<file path="src/rtl/pc_ctx_pkg.sv">
// Shared definitions for the multi-context program counter bank:
// OS context ops, the OS context index and a constant clog2 helper.
package pc_ctx_pkg;

  localparam logic [1:0] PC_OP_NONE   = 2'b00;
  localparam logic [1:0] PC_OP_SWITCH = 2'b01;
  localparam logic [1:0] PC_OP_SETPC  = 2'b10;
  localparam logic [1:0] PC_OP_RESUME = 2'b11;

  localparam int unsigned OS_CTX = 0;

  // Ceiling log2, used to size the context index from the context count.
  function automatic int unsigned clog2(input int unsigned n);
    int unsigned r;
    r = 0;
    while ((32'd1 << r) < n) begin
      r++;
    end
    return r;
  endfunction

endpackage

</file>
<file path="src/rtl/pc_next_logic.sv">
// Next-PC resolution for the active context. Purely combinational.
// When the context is halted, or halts on this instruction, the caller holds
// the PC register; next_pc is then don't-care and simply mirrors address.
module pc_next_logic #(
  parameter int unsigned DATA_WIDTH = 32
) (
  input  logic [DATA_WIDTH-1:0] i_address,
  input  logic                  i_jmp,
  input  logic                  i_beq,
  input  logic                  i_bneq,
  input  logic                  i_hlt,
  input  logic                  i_zero,
  input  logic                  i_halted_cur,
  output logic [DATA_WIDTH-1:0] o_next_pc,
  output logic                  o_set_halt
);

  logic [DATA_WIDTH-1:0] w_addr_inc;

  // Sequential fall-through, wrapping at the top of the address space.
  assign w_addr_inc = i_address + DATA_WIDTH'(1);

  // Priority decode: bneq, beq, jmp, hlt, then fall-through.
  always_comb begin
    o_next_pc  = w_addr_inc;
    o_set_halt = 1'b0;
    if (i_halted_cur) begin
      o_next_pc = i_address;
    end else if (i_bneq) begin
      o_next_pc = i_zero ? w_addr_inc : i_address;
    end else if (i_beq) begin
      o_next_pc = i_zero ? i_address : w_addr_inc;
    end else if (i_jmp) begin
      o_next_pc = i_address;
    end else if (i_hlt) begin
      o_next_pc  = i_address;
      o_set_halt = 1'b1;
    end
  end

endmodule

</file>
<file path="src/rtl/pc_context_bank.sv">
// Multi-context program counter bank for the fetch stage.
// Context 0 is the OS; it alone may switch, set the PC of, or resume other
// contexts. User contexts return to the OS on hlt or when their quantum of
// enabled cycles runs out (the latter flagged by a one-cycle preempt pulse).
module pc_context_bank
  import pc_ctx_pkg::*;
#(
  parameter int unsigned DATA_WIDTH = 32,
  parameter int unsigned NUM_CTX    = 4,
  parameter int unsigned CTX_W      = clog2(NUM_CTX),
  parameter int unsigned QUANTUM_W  = 8
) (
  input  logic                  clk_write,
  input  logic                  rst,
  input  logic                  i_en,
  input  logic                  i_jmp,
  input  logic                  i_beq,
  input  logic                  i_bneq,
  input  logic                  i_hlt,
  input  logic                  i_zero,
  input  logic [1:0]            i_pc_op,
  input  logic [CTX_W-1:0]      i_target_ctx,
  input  logic [DATA_WIDTH-1:0] i_address,
  input  logic [DATA_WIDTH-1:0] i_stored_pc,
  input  logic [QUANTUM_W-1:0]  i_quantum,
  output logic [DATA_WIDTH-1:0] o_prog_count,
  output logic [CTX_W-1:0]      o_active_ctx,
  output logic [DATA_WIDTH-1:0] o_ctx_pc,
  output logic [NUM_CTX-1:0]    o_halted,
  output logic                  o_preempt
);

  logic [DATA_WIDTH-1:0] r_pc [NUM_CTX];
  logic [NUM_CTX-1:0]    r_halted;
  logic [CTX_W-1:0]      r_active;
  logic [QUANTUM_W-1:0]  r_qcnt;
  logic                  r_preempt;

  logic [DATA_WIDTH-1:0] w_next_pc;
  logic                  w_set_halt;
  logic                  w_halted_cur;
  logic                  w_hold;
  logic                  w_is_os;
  logic                  w_target_ok;
  logic                  w_target_user;
  logic                  w_op_ok;
  logic                  w_do_switch;
  logic                  w_do_setpc;
  logic                  w_do_resume;
  logic                  w_user_halt;
  logic                  w_expire;
  logic                  w_preempt;

  // Out-of-range targets only exist when NUM_CTX is not a power of two.
  if (NUM_CTX == (1 << CTX_W)) begin : g_target_full
    assign w_target_ok = 1'b1;
  end else begin : g_target_chk
    assign w_target_ok = (32'(i_target_ctx) < NUM_CTX);
  end

  assign w_is_os      = (r_active == CTX_W'(OS_CTX));
  assign w_halted_cur = r_halted[r_active];

  pc_next_logic #(
    .DATA_WIDTH (DATA_WIDTH)
  ) u_pc_next_logic (
    .i_address    (i_address),
    .i_jmp        (i_jmp),
    .i_beq        (i_beq),
    .i_bneq       (i_bneq),
    .i_hlt        (i_hlt),
    .i_zero       (i_zero),
    .i_halted_cur (w_halted_cur),
    .o_next_pc    (w_next_pc),
    .o_set_halt   (w_set_halt)
  );

  // A halted context, or one halting now, keeps its PC.
  assign w_hold = w_halted_cur | w_set_halt;

  // OS ops; ops aimed at context 0 are no-ops (switch-to-self changes nothing).
  assign w_target_user = (i_target_ctx != CTX_W'(OS_CTX));
  assign w_op_ok       = w_is_os & w_target_ok & w_target_user;
  assign w_do_switch   = w_op_ok & (i_pc_op == PC_OP_SWITCH);
  assign w_do_setpc    = w_op_ok & (i_pc_op == PC_OP_SETPC);
  assign w_do_resume   = w_op_ok & (i_pc_op == PC_OP_RESUME);

  // A user hlt returns to the OS silently, even if the quantum expires too.
  assign w_user_halt = ~w_is_os & w_set_halt;
  assign w_expire    = ~w_is_os & (i_quantum != '0) &
                       (r_qcnt == (i_quantum - QUANTUM_W'(1)));
  assign w_preempt   = w_expire & ~w_user_halt;

  assign o_prog_count = r_pc[r_active];
  assign o_ctx_pc     = w_target_ok ? r_pc[i_target_ctx] : '0;
  assign o_active_ctx = r_active;
  assign o_halted     = r_halted;
  assign o_preempt    = r_preempt;

  // PC bank, halt flags, active context, quantum counter and preempt pulse.
  always_ff @(posedge clk_write) begin
    if (rst) begin
      for (int i = 0; i < int'(NUM_CTX); i++) begin
        r_pc[i] <= '0;
      end
      r_halted  <= '0;
      r_active  <= CTX_W'(OS_CTX);
      r_qcnt    <= '0;
      r_preempt <= 1'b0;
    end else begin
      r_preempt <= 1'b0;
      if (i_en) begin
        if (!w_hold) begin
          r_pc[r_active] <= w_next_pc;
        end
        // setpc only fires while the OS runs and never targets it, so the
        // two PC writes always land on different entries.
        if (w_do_setpc) begin
          r_pc[i_target_ctx] <= i_stored_pc;
        end
        if (w_set_halt) begin
          r_halted[r_active] <= 1'b1;
        end
        if (w_do_resume) begin
          r_halted[i_target_ctx] <= 1'b0;
        end
        if (w_is_os) begin
          if (w_do_switch) begin
            r_active <= i_target_ctx;
            r_qcnt   <= '0;
          end
        end else if (w_user_halt || w_expire) begin
          r_active  <= CTX_W'(OS_CTX);
          r_qcnt    <= '0;
          r_preempt <= w_preempt;
        end else begin
          r_qcnt <= r_qcnt + QUANTUM_W'(1);
        end
      end
    end
  end

endmodule

</file>
<file path="config.mk">
export PLATFORM = ihp-sg13g2
export DESIGN_NAME = pc_context_bank
export DESIGN_NICKNAME = d
export VERILOG_FILES = /design/src/rtl/pc_ctx_pkg.sv /design/src/rtl/pc_next_logic.sv /design/src/rtl/pc_context_bank.sv
export SDC_FILE = /design/constraint.sdc
export NUM_CORES = 1
export LEC_CHECK = 0
export BUFFER_PORTS_ARGS = -buffer_cell sg13g2_buf_1
export CORE_MARGIN = 20
export CORE_UTILIZATION = 63
export CTS_CLUSTER_DIAMETER = 30
export DETAILED_ROUTE_END_ITERATION = 10
export HOLD_SLACK_MARGIN = 0.15
export PLACE_DENSITY = 0.91
export SYNTH_ARGS = -nofsm -noshare
export SYNTH_HDL_FRONTEND = slang
export SYNTH_HIERARCHICAL = 1
export SYNTH_SLANG_ARGS = --single-unit
</file>
<file path="constraint.sdc">
create_clock -name clk_write -period 2.5 [get_ports clk_write]
set_clock_uncertainty 0.05 [all_clocks]
set_input_delay 0.125 -clock clk_write [delete_from_list [all_inputs] [get_ports clk_write]]
set_output_delay 0.125 -clock clk_write [all_outputs]
set_load 0.1 [all_outputs]
</file>
==> qor.txt, run 1 <==
Simple-Gate Fraction of Synth Area - 0.144
Vias - 10,222
Path type of the worst min-delay path - primary input to flip-flop
Setup CP Type - flip-flop to flip-flop
Buffers on Ports - 154
Max Cap Viol - 0
Largest net degree at the start of global routing - 17
CTS Buffer Depth - 3
Final core utilization - 0.852
Routed Antenna Nets - 0
DR vias/cell - 7.27
Gate Count Post-Synth - 925
Cell seen most often among critical-path stages - buf_1
Yosys warning count - 4
Critical Path Source Type - flip-flop
CTS Buf Count - 49
Outcome - complete, but fails checks
Netlist cell types - 37
Chip height - 202 µm
DRC Markers - 0
Reg2Reg Depth - 10
Most frequent cells in the layout - 237 x buf_1, 145 x dfrbpq_1, 145 x tiehi
FF-to-FF End - r_pc[2][24]$_DFFE_PP_
Post-synthesis compound-gate area fraction - 0.126
Root buffer cell - buf_8
Initial antenna violation count - 0
Power Density - 330 mW/mm²
R2r startpoint - o_active_ctx[0]$_SDFFE_PP0P_
First-pass GRT wire length - 75,400 µm
Pre-antenna DRT Iters - 5
Wire per inst - 36.6 µm
CP endpoint kind - flip-flop
Post-Syn Area per Cell - 17.9 µm²
Final weighted congestion in routability-driven placement - 0.569
Failing checks - max-fanout violations
Max-fanout violation count - 1
Worst hold start - i_bneq
FF/Latch Area - 0.00710 mm²
Fmax - 0.411 GHz
CTS H-tree lvls - 5
Core footprint - 0.0257 mm²
CTS tree - done
Non-Filler Instances - 1,407
Area Overhead vs Synth - 31.9%
FILL cells - 766
Max FO, Critical Path - 8
Rows - 42
Final slew viol count - 0
FF+latch count, synth - 145
Period utilisation layout - 0.973
Mux cell area share after synthesis - 0.186
Grt ovf - 0
Clock Latency Late Sink - 370 ps
Mapped cell area - 0.0166 mm²
DR iter-0 viols - 1,238
Clock sink count - 145
Largest stage delay on the critical path - 410 ps
Setup slack, reg-to-reg - 70 ps
XOR/XNOR Fraction of Synth Area - 0.0385
Slew Limit Headroom - 0.794
Hold path endpoint - o_halted[3]$_SDFFE_PP0P_
Slowest-stage cell, CP - dlygate4sd3_1
Antenna fix cells - 0
Post-layout min period - 2430 ps
Worst path arrival time - 2620 ps
Crit-path cells - mux4_1 -> nor4_2 -> buf_2 -> buf_1 -> buf_1 -> nand4_1 -> xnor2_1 -> a22oi_1 -> dlygate4sd3_1 -> o21ai_1
TAP cells - 0
Number of top-level pins - 155
Die ar. - 0.0409 mm²
Reg clk slew, reported paths - 30 ps
Initial core utilization - 0.646
Vias in the first global route - 9,633
Area occupied by multi-input gates - 0.00821 mm²
CP required - 2690 ps
Placed Instances - 1,231
Final WL - 51,600 µm
Commonest non-fill, non-tap cell in the layout - buf_1
Sequential fraction of the synthesis area - 0.428
Total negative slack - 0 ps
Leak Pwr - 434 nW
Setup-failing EPs final - 0
Tot Pwr - 7.23 mW
Dpl hpwl - 30,900 µm
Layout cell share with drive strength beyond 1 - 0.0569
Layout Nets - 1,478
Total GRT Usage - 0.163
Hold Violations, Final - 0
Peak VDD IR - 0.00278 V
Hold Path Depth - 5
Chip width - 202 µm
Combinational family with the most area after synthesis - multiplexers
Worst-Margin Slew - 516 ps
## routing by layer
metal   vias to the layer above  routed length (µm)  part of all wire  GRT usage
Metal5                        -                 264            0.0051          0
Metal4                       54                8570              0.17     0.0438
Metal3                     1096               18900              0.37      0.211
Metal2                     4763               23900              0.46      0.428
Metal1                     4309                   -                 -          -
## worst max-delay path by stage
stage | startpoint | endpoint | cells past startpoint
detailed placement | o_active_ctx[0]$_SDFFE_PP0P_ | r_pc[3][12]$_DFFE_PP_ | 9
global placement | o_active_ctx[0]$_SDFFE_PP0P_ | r_pc[3][10]$_DFFE_PP_ | 9
global route | o_active_ctx[0]$_SDFFE_PP0P_ | r_pc[2][12]$_DFFE_PP_ | 10
CTS | o_active_ctx[0]$_SDFFE_PP0P_ | r_pc[2][12]$_DFFE_PP_ | 9
floorplan | o_active_ctx[0]$_SDFFE_PP0P_ | r_pc[2][0]$_DFFE_PP_ | 13
finish | o_active_ctx[0]$_SDFFE_PP0P_ | r_pc[2][24]$_DFFE_PP_ | 10
## state kept, by name, summed over array words and instances (netlist names), named ones only
register and flops:
r_pc 128, r_qcnt 8, o_active_ctx 2, o_halted 4, o_preempt 1
## synthesized netlist by cell type (all sizes together)
cell type / number / area (µm²)
and4: 4 / 58.1
mux2: 34 / 617
xor2: 10 / 145
a21o: 3 / 38.1
nand2: 145 / 1060
nand3: 17 / 154
nor2b: 9 / 88.9
or3: 5 / 63.5
dfrbpq: 145 / 7100
nor4: 10 / 142
and2: 10 / 90.7
buf: 79 / 896
tiehi: 1 / 7.26
a21oi: 5 / 50.8
and3: 3 / 38.1
o21ai: 132 / 1200
or4: 3 / 43.5
nand3b: 1 / 12.7
nor2: 29 / 254
a221oi: 4 / 58.1
a22oi: 68 / 738
nand2b: 8 / 72.6
inv: 70 / 383
xnor2: 34 / 494
or2: 3 / 27.2
nand4: 16 / 174
mux4: 65 / 2480
nor3: 12 / 109
## logic make-up after synthesis
logic type             after synthesis
multiplexers                        99
AND/OR/NAND/NOR                    275
flip-flops                         145
AO/OA/AOI/OAI                      212
other                                1
XOR/XNOR                            44
buffers and inverters              149
## stage by stage
stage | instance area (µm²) | hold WS, ps | worst slack, ps
after floorplan | 17600 | 202 | 405
after global routing | 21900 | 171 | -15.6
after CTS | 21800 | 164 | 94.8
after global placement | 18500 | 245 | 471
after detailed placement | 18500 | 250 | 375
final | 21900 | 181 | 68.7
## what timing repair did
action                     4_1_cts  5_1_grt
hold endpoints to repair       139        0
hold buffers                   106        0
gates resized for setup          0        1
setup buffers                    0        6
setup endpoints to repair        0        9
## cell type report
type / count / area share
Tie cell: 145 / 0.0481
Sequential cell: 145 / 0.325
Multi-Input combinational cell: 630 / 0.375
Timing Repair Buffer: 353 / 0.162
Inverter: 70 / 0.0175
Clock inverter: 15 / 0.00373
Clock buffer: 49 / 0.0687
## worst max-delay path, delay by kind of cell (launching register included)
family          cells  cell delay [ps]
compound gates      2              170
buf+inv             4              830
flops               1              280
mux                 1              390
simple gates        2              300
xor+xnor            1              280
## power by group
group | switching [mW] | internal (mW) | total [mW]
Combinational | 0.674 | 0.369 | 1.04
Clock | 0.907 | 1.92 | 2.82
Sequential | 0.0763 | 3.29 | 3.37
Total | 1.66 | 5.57 | 7.23
Note: power is estimated with default switching activity, not from simulation.
==> run 2, diff against run 1 <==
--- a/config.mk
+++ b/config.mk
@@ -7,12 +7,11 @@
 export LEC_CHECK = 0
 export BUFFER_PORTS_ARGS = -buffer_cell sg13g2_buf_1
 export CORE_MARGIN = 20
-export CORE_UTILIZATION = 63
+export CORE_UTILIZATION = 62
 export CTS_CLUSTER_DIAMETER = 30
 export DETAILED_ROUTE_END_ITERATION = 10
 export HOLD_SLACK_MARGIN = 0.15
-export PLACE_DENSITY = 0.91
+export PLACE_DENSITY = 0.9
 export SYNTH_ARGS = -nofsm -noshare
 export SYNTH_HDL_FRONTEND = slang
-export SYNTH_HIERARCHICAL = 1
 export SYNTH_SLANG_ARGS = --single-unit
==> qor.txt, run 2 <==
Outcome - complete, but fails checks
Failing checks - max-fanout violations
Peak VDD IR - 0.00978 V
Routed Antenna Nets - 0
Path type of the worst min-delay path - primary input to flip-flop
Metal4 wire length - 5790 µm
Dpl hpwl - 29,800 µm
Pre-antenna DRT Iters - 5
Largest stage delay on the critical path - 400 ps
DR iter-0 viols - 863
Metal2 wire length - 21,800 µm
Worst path arrival time - 2550 ps
CP endpoint kind - flip-flop
Post-synth top cells - 145 x dfrbpq_1, 129 x o21ai_1, 93 x a22oi_1
Clock sink count - 145
Delay-heaviest family, CP - buffers and inverters
Total GRT Usage - 0.153
Max Cap Viol - 0
Yosys warning count - 1
Clock Latency Late Sink - 370 ps
Fmax - 0.426 GHz
Largest net degree at the start of global routing - 17
Sequential fraction of the synthesis area - 0.457
Reg clk slew, reported paths - 30 ps
CP required - 2700 ps
Setup-failing EPs final - 0
Synth top area cells - dfrbpq_1 46%, mux4_1 16%, o21ai_1 7.5%, a22oi_1 6.5%, nand3b_1 2.8%
Max reg flops - 128
Slowest-stage cell, CP - dlygate4sd3_1
Area occupied by multi-input gates - 0.00771 mm²
Grt ovf - 0
RSZ-0062 raised after global routing - no
Post_cts resized - 0
Mapped cell area - 0.0156 mm²
Gate Count Post-Synth - 795
CTS H-tree lvls - 5
Post-Syn Area per Cell - 19.6 µm²
Slew Limit Headroom - 0.821
Post-layout min period - 2350 ps
Period utilisation layout - 0.939
FILL cells - 777
FF+latch count, synth - 145
CTS tree - done
First-pass GRT wire length - 67,500 µm
Metal3 WL - 17,900 µm
Vias in the first global route - 8,771
Commonest non-fill, non-tap cell in the layout - buf_1
CTS Buffer Depth - 3
DR vias/cell - 7.11
Worst-Margin Slew - 450 ps
Hold Violations, Final - 0
Chip width - 198 µm
Antenna fix cells - 0
Most frequent cell after synthesis - dfrbpq_1
Wire per inst - 36.3 µm
Buffers on Ports - 154
Placed cell areas - 0.0176 mm²
Setup slack at placement - 575 ps
DRC Markers - 0
Power Density - 334 mW/mm²
Setup CP Type - primary input to flip-flop
Final weighted congestion in routability-driven placement - 0.550
Layout cell share with drive strength beyond 1 - 0.0541
Tot Pwr - 6.94 mW
Die ar. - 0.0394 mm²
Placed Instances - 1,096
Final slew viol count - 0
Rows - 41
Crit-path cells - dlygate4sd3_1 -> buf_1 -> or2_1 -> a221oi_1 -> buf_1 -> nand3_1 -> nor4_1 -> xnor2_1 -> o21ai_1 -> dlygate4sd3_1
Total negative slack - 0 ps
TAP cells - 0
Post-route cell area - 0.0208 mm²
Max-fanout violation count - 1
Number of top-level pins - 155
Core footprint - 0.0245 mm²
Final worst slack - 154 ps
Root buffer cell - buf_8
Area Overhead vs Synth - 33.5%
Max FO, Critical Path - 7
Initial antenna violation count - 0
Netlist cell types - 33
FF/Latch Area - 0.00710 mm²
Final WL - 45,600 µm
Top reg by flops - r_pc
Leak Pwr - 408 nW
Chip height - 198 µm
CTS Hold Bufs - 97
Ys flop type - dfrbpq_1
Area leader, netlist - dfrbpq_1
Most frequent cells in the layout - 226 x buf_1, 145 x dfrbpq_1, 145 x tiehi
Critical Path Source Type - primary input
Synth top area share - 0.457
Non-Filler Instances - 1,257
Post-CTS Setup Bufs - 0
Layout Nets - 1,328
Buffers & Inverters on Critical Path - 4
Vias - 8,931
CTS Buf Count - 49
Initial core utilization - 0.636
run 2: cell count changes in the layout (fill, tap and decap cells not counted), sizes merged, moves of 14 or more:
cell and change:
a22oi +25, mux2 -32, nand3b +33, buf -14, inv -63, xor2 +15
xnor2 -17, nand2 -109
run 2: final cells by class:
cell class	count	area share
Multi-Input combinational cell	566	0.371
Sequential cell	145	0.342
Timing Repair Buffer	330	0.158
Clock buffer	49	0.0724
Tie cell	145	0.0506
Clock inverter	15	0.00393
Inverter	7	0.00183
run 2: path summary, 6_finish.rpt:
path,endpoint,start,slack (ps),cells past startpoint
setup / recovery,r_pc[2][30]$_DFFE_PP_,i_jmp,150,10
hold reg to reg,r_pc[0][20]$_DFFE_PP_,r_pc[0][20]$_DFFE_PP_,260,2
hold / removal,r_qcnt[0]$_SDFFE_PP0P_,i_beq,190,5
setup reg to reg,r_pc[2][9]$_DFFE_PP_,o_active_ctx[1]$_SDFFE_PP0P_,200,8
run 2: cells by family (layout without fill, tap and decap cells):
family / count (synthesis) / in the layout / share of synthesized area
compound gates: 242 / 242 / 0.154
simple gates: 215 / 215 / 0.141
flops: 145 / 145 / 0.457
buf+inv: 83 / 401 / 0.0475
mux: 67 / 67 / 0.162
xor+xnor: 42 / 42 / 0.0392
other cells: 1 / 145 / 0.000466
run 2: where the power goes:
part / switching [mW] / internal (mW)
Clock: 0.890 / 1.92
Combinational: 0.543 / 0.303
Sequential: 0.0501 / 3.24
Total: 1.48 / 5.46
run 2: worst min-delay path, cell delays in order:
cell      delay [ps]
buf_1             60
nor2_1            70
nand3b_1         110
nand3_1          100
a21oi_1           80
run 2: through the flow:
stage / hold slack [ps] / utilization
after CTS: 159 / 0.849
after global placement: 242 / 0.720
after detailed placement: 253 / 0.720
final: 192 / 0.849
after global routing: 198 / 0.849
after floorplan: 198 / -
run 2: per-layer routing:
layer / GRT usage / up-vias / share of wire
Metal1: - / 4009 / -
Metal2: 0.400 / 4132 / 0.48
Metal3: 0.208 / 773 / 0.39
Metal4: 0.0311 / 17 / 0.13
Metal5: 0 / - / 0.0020
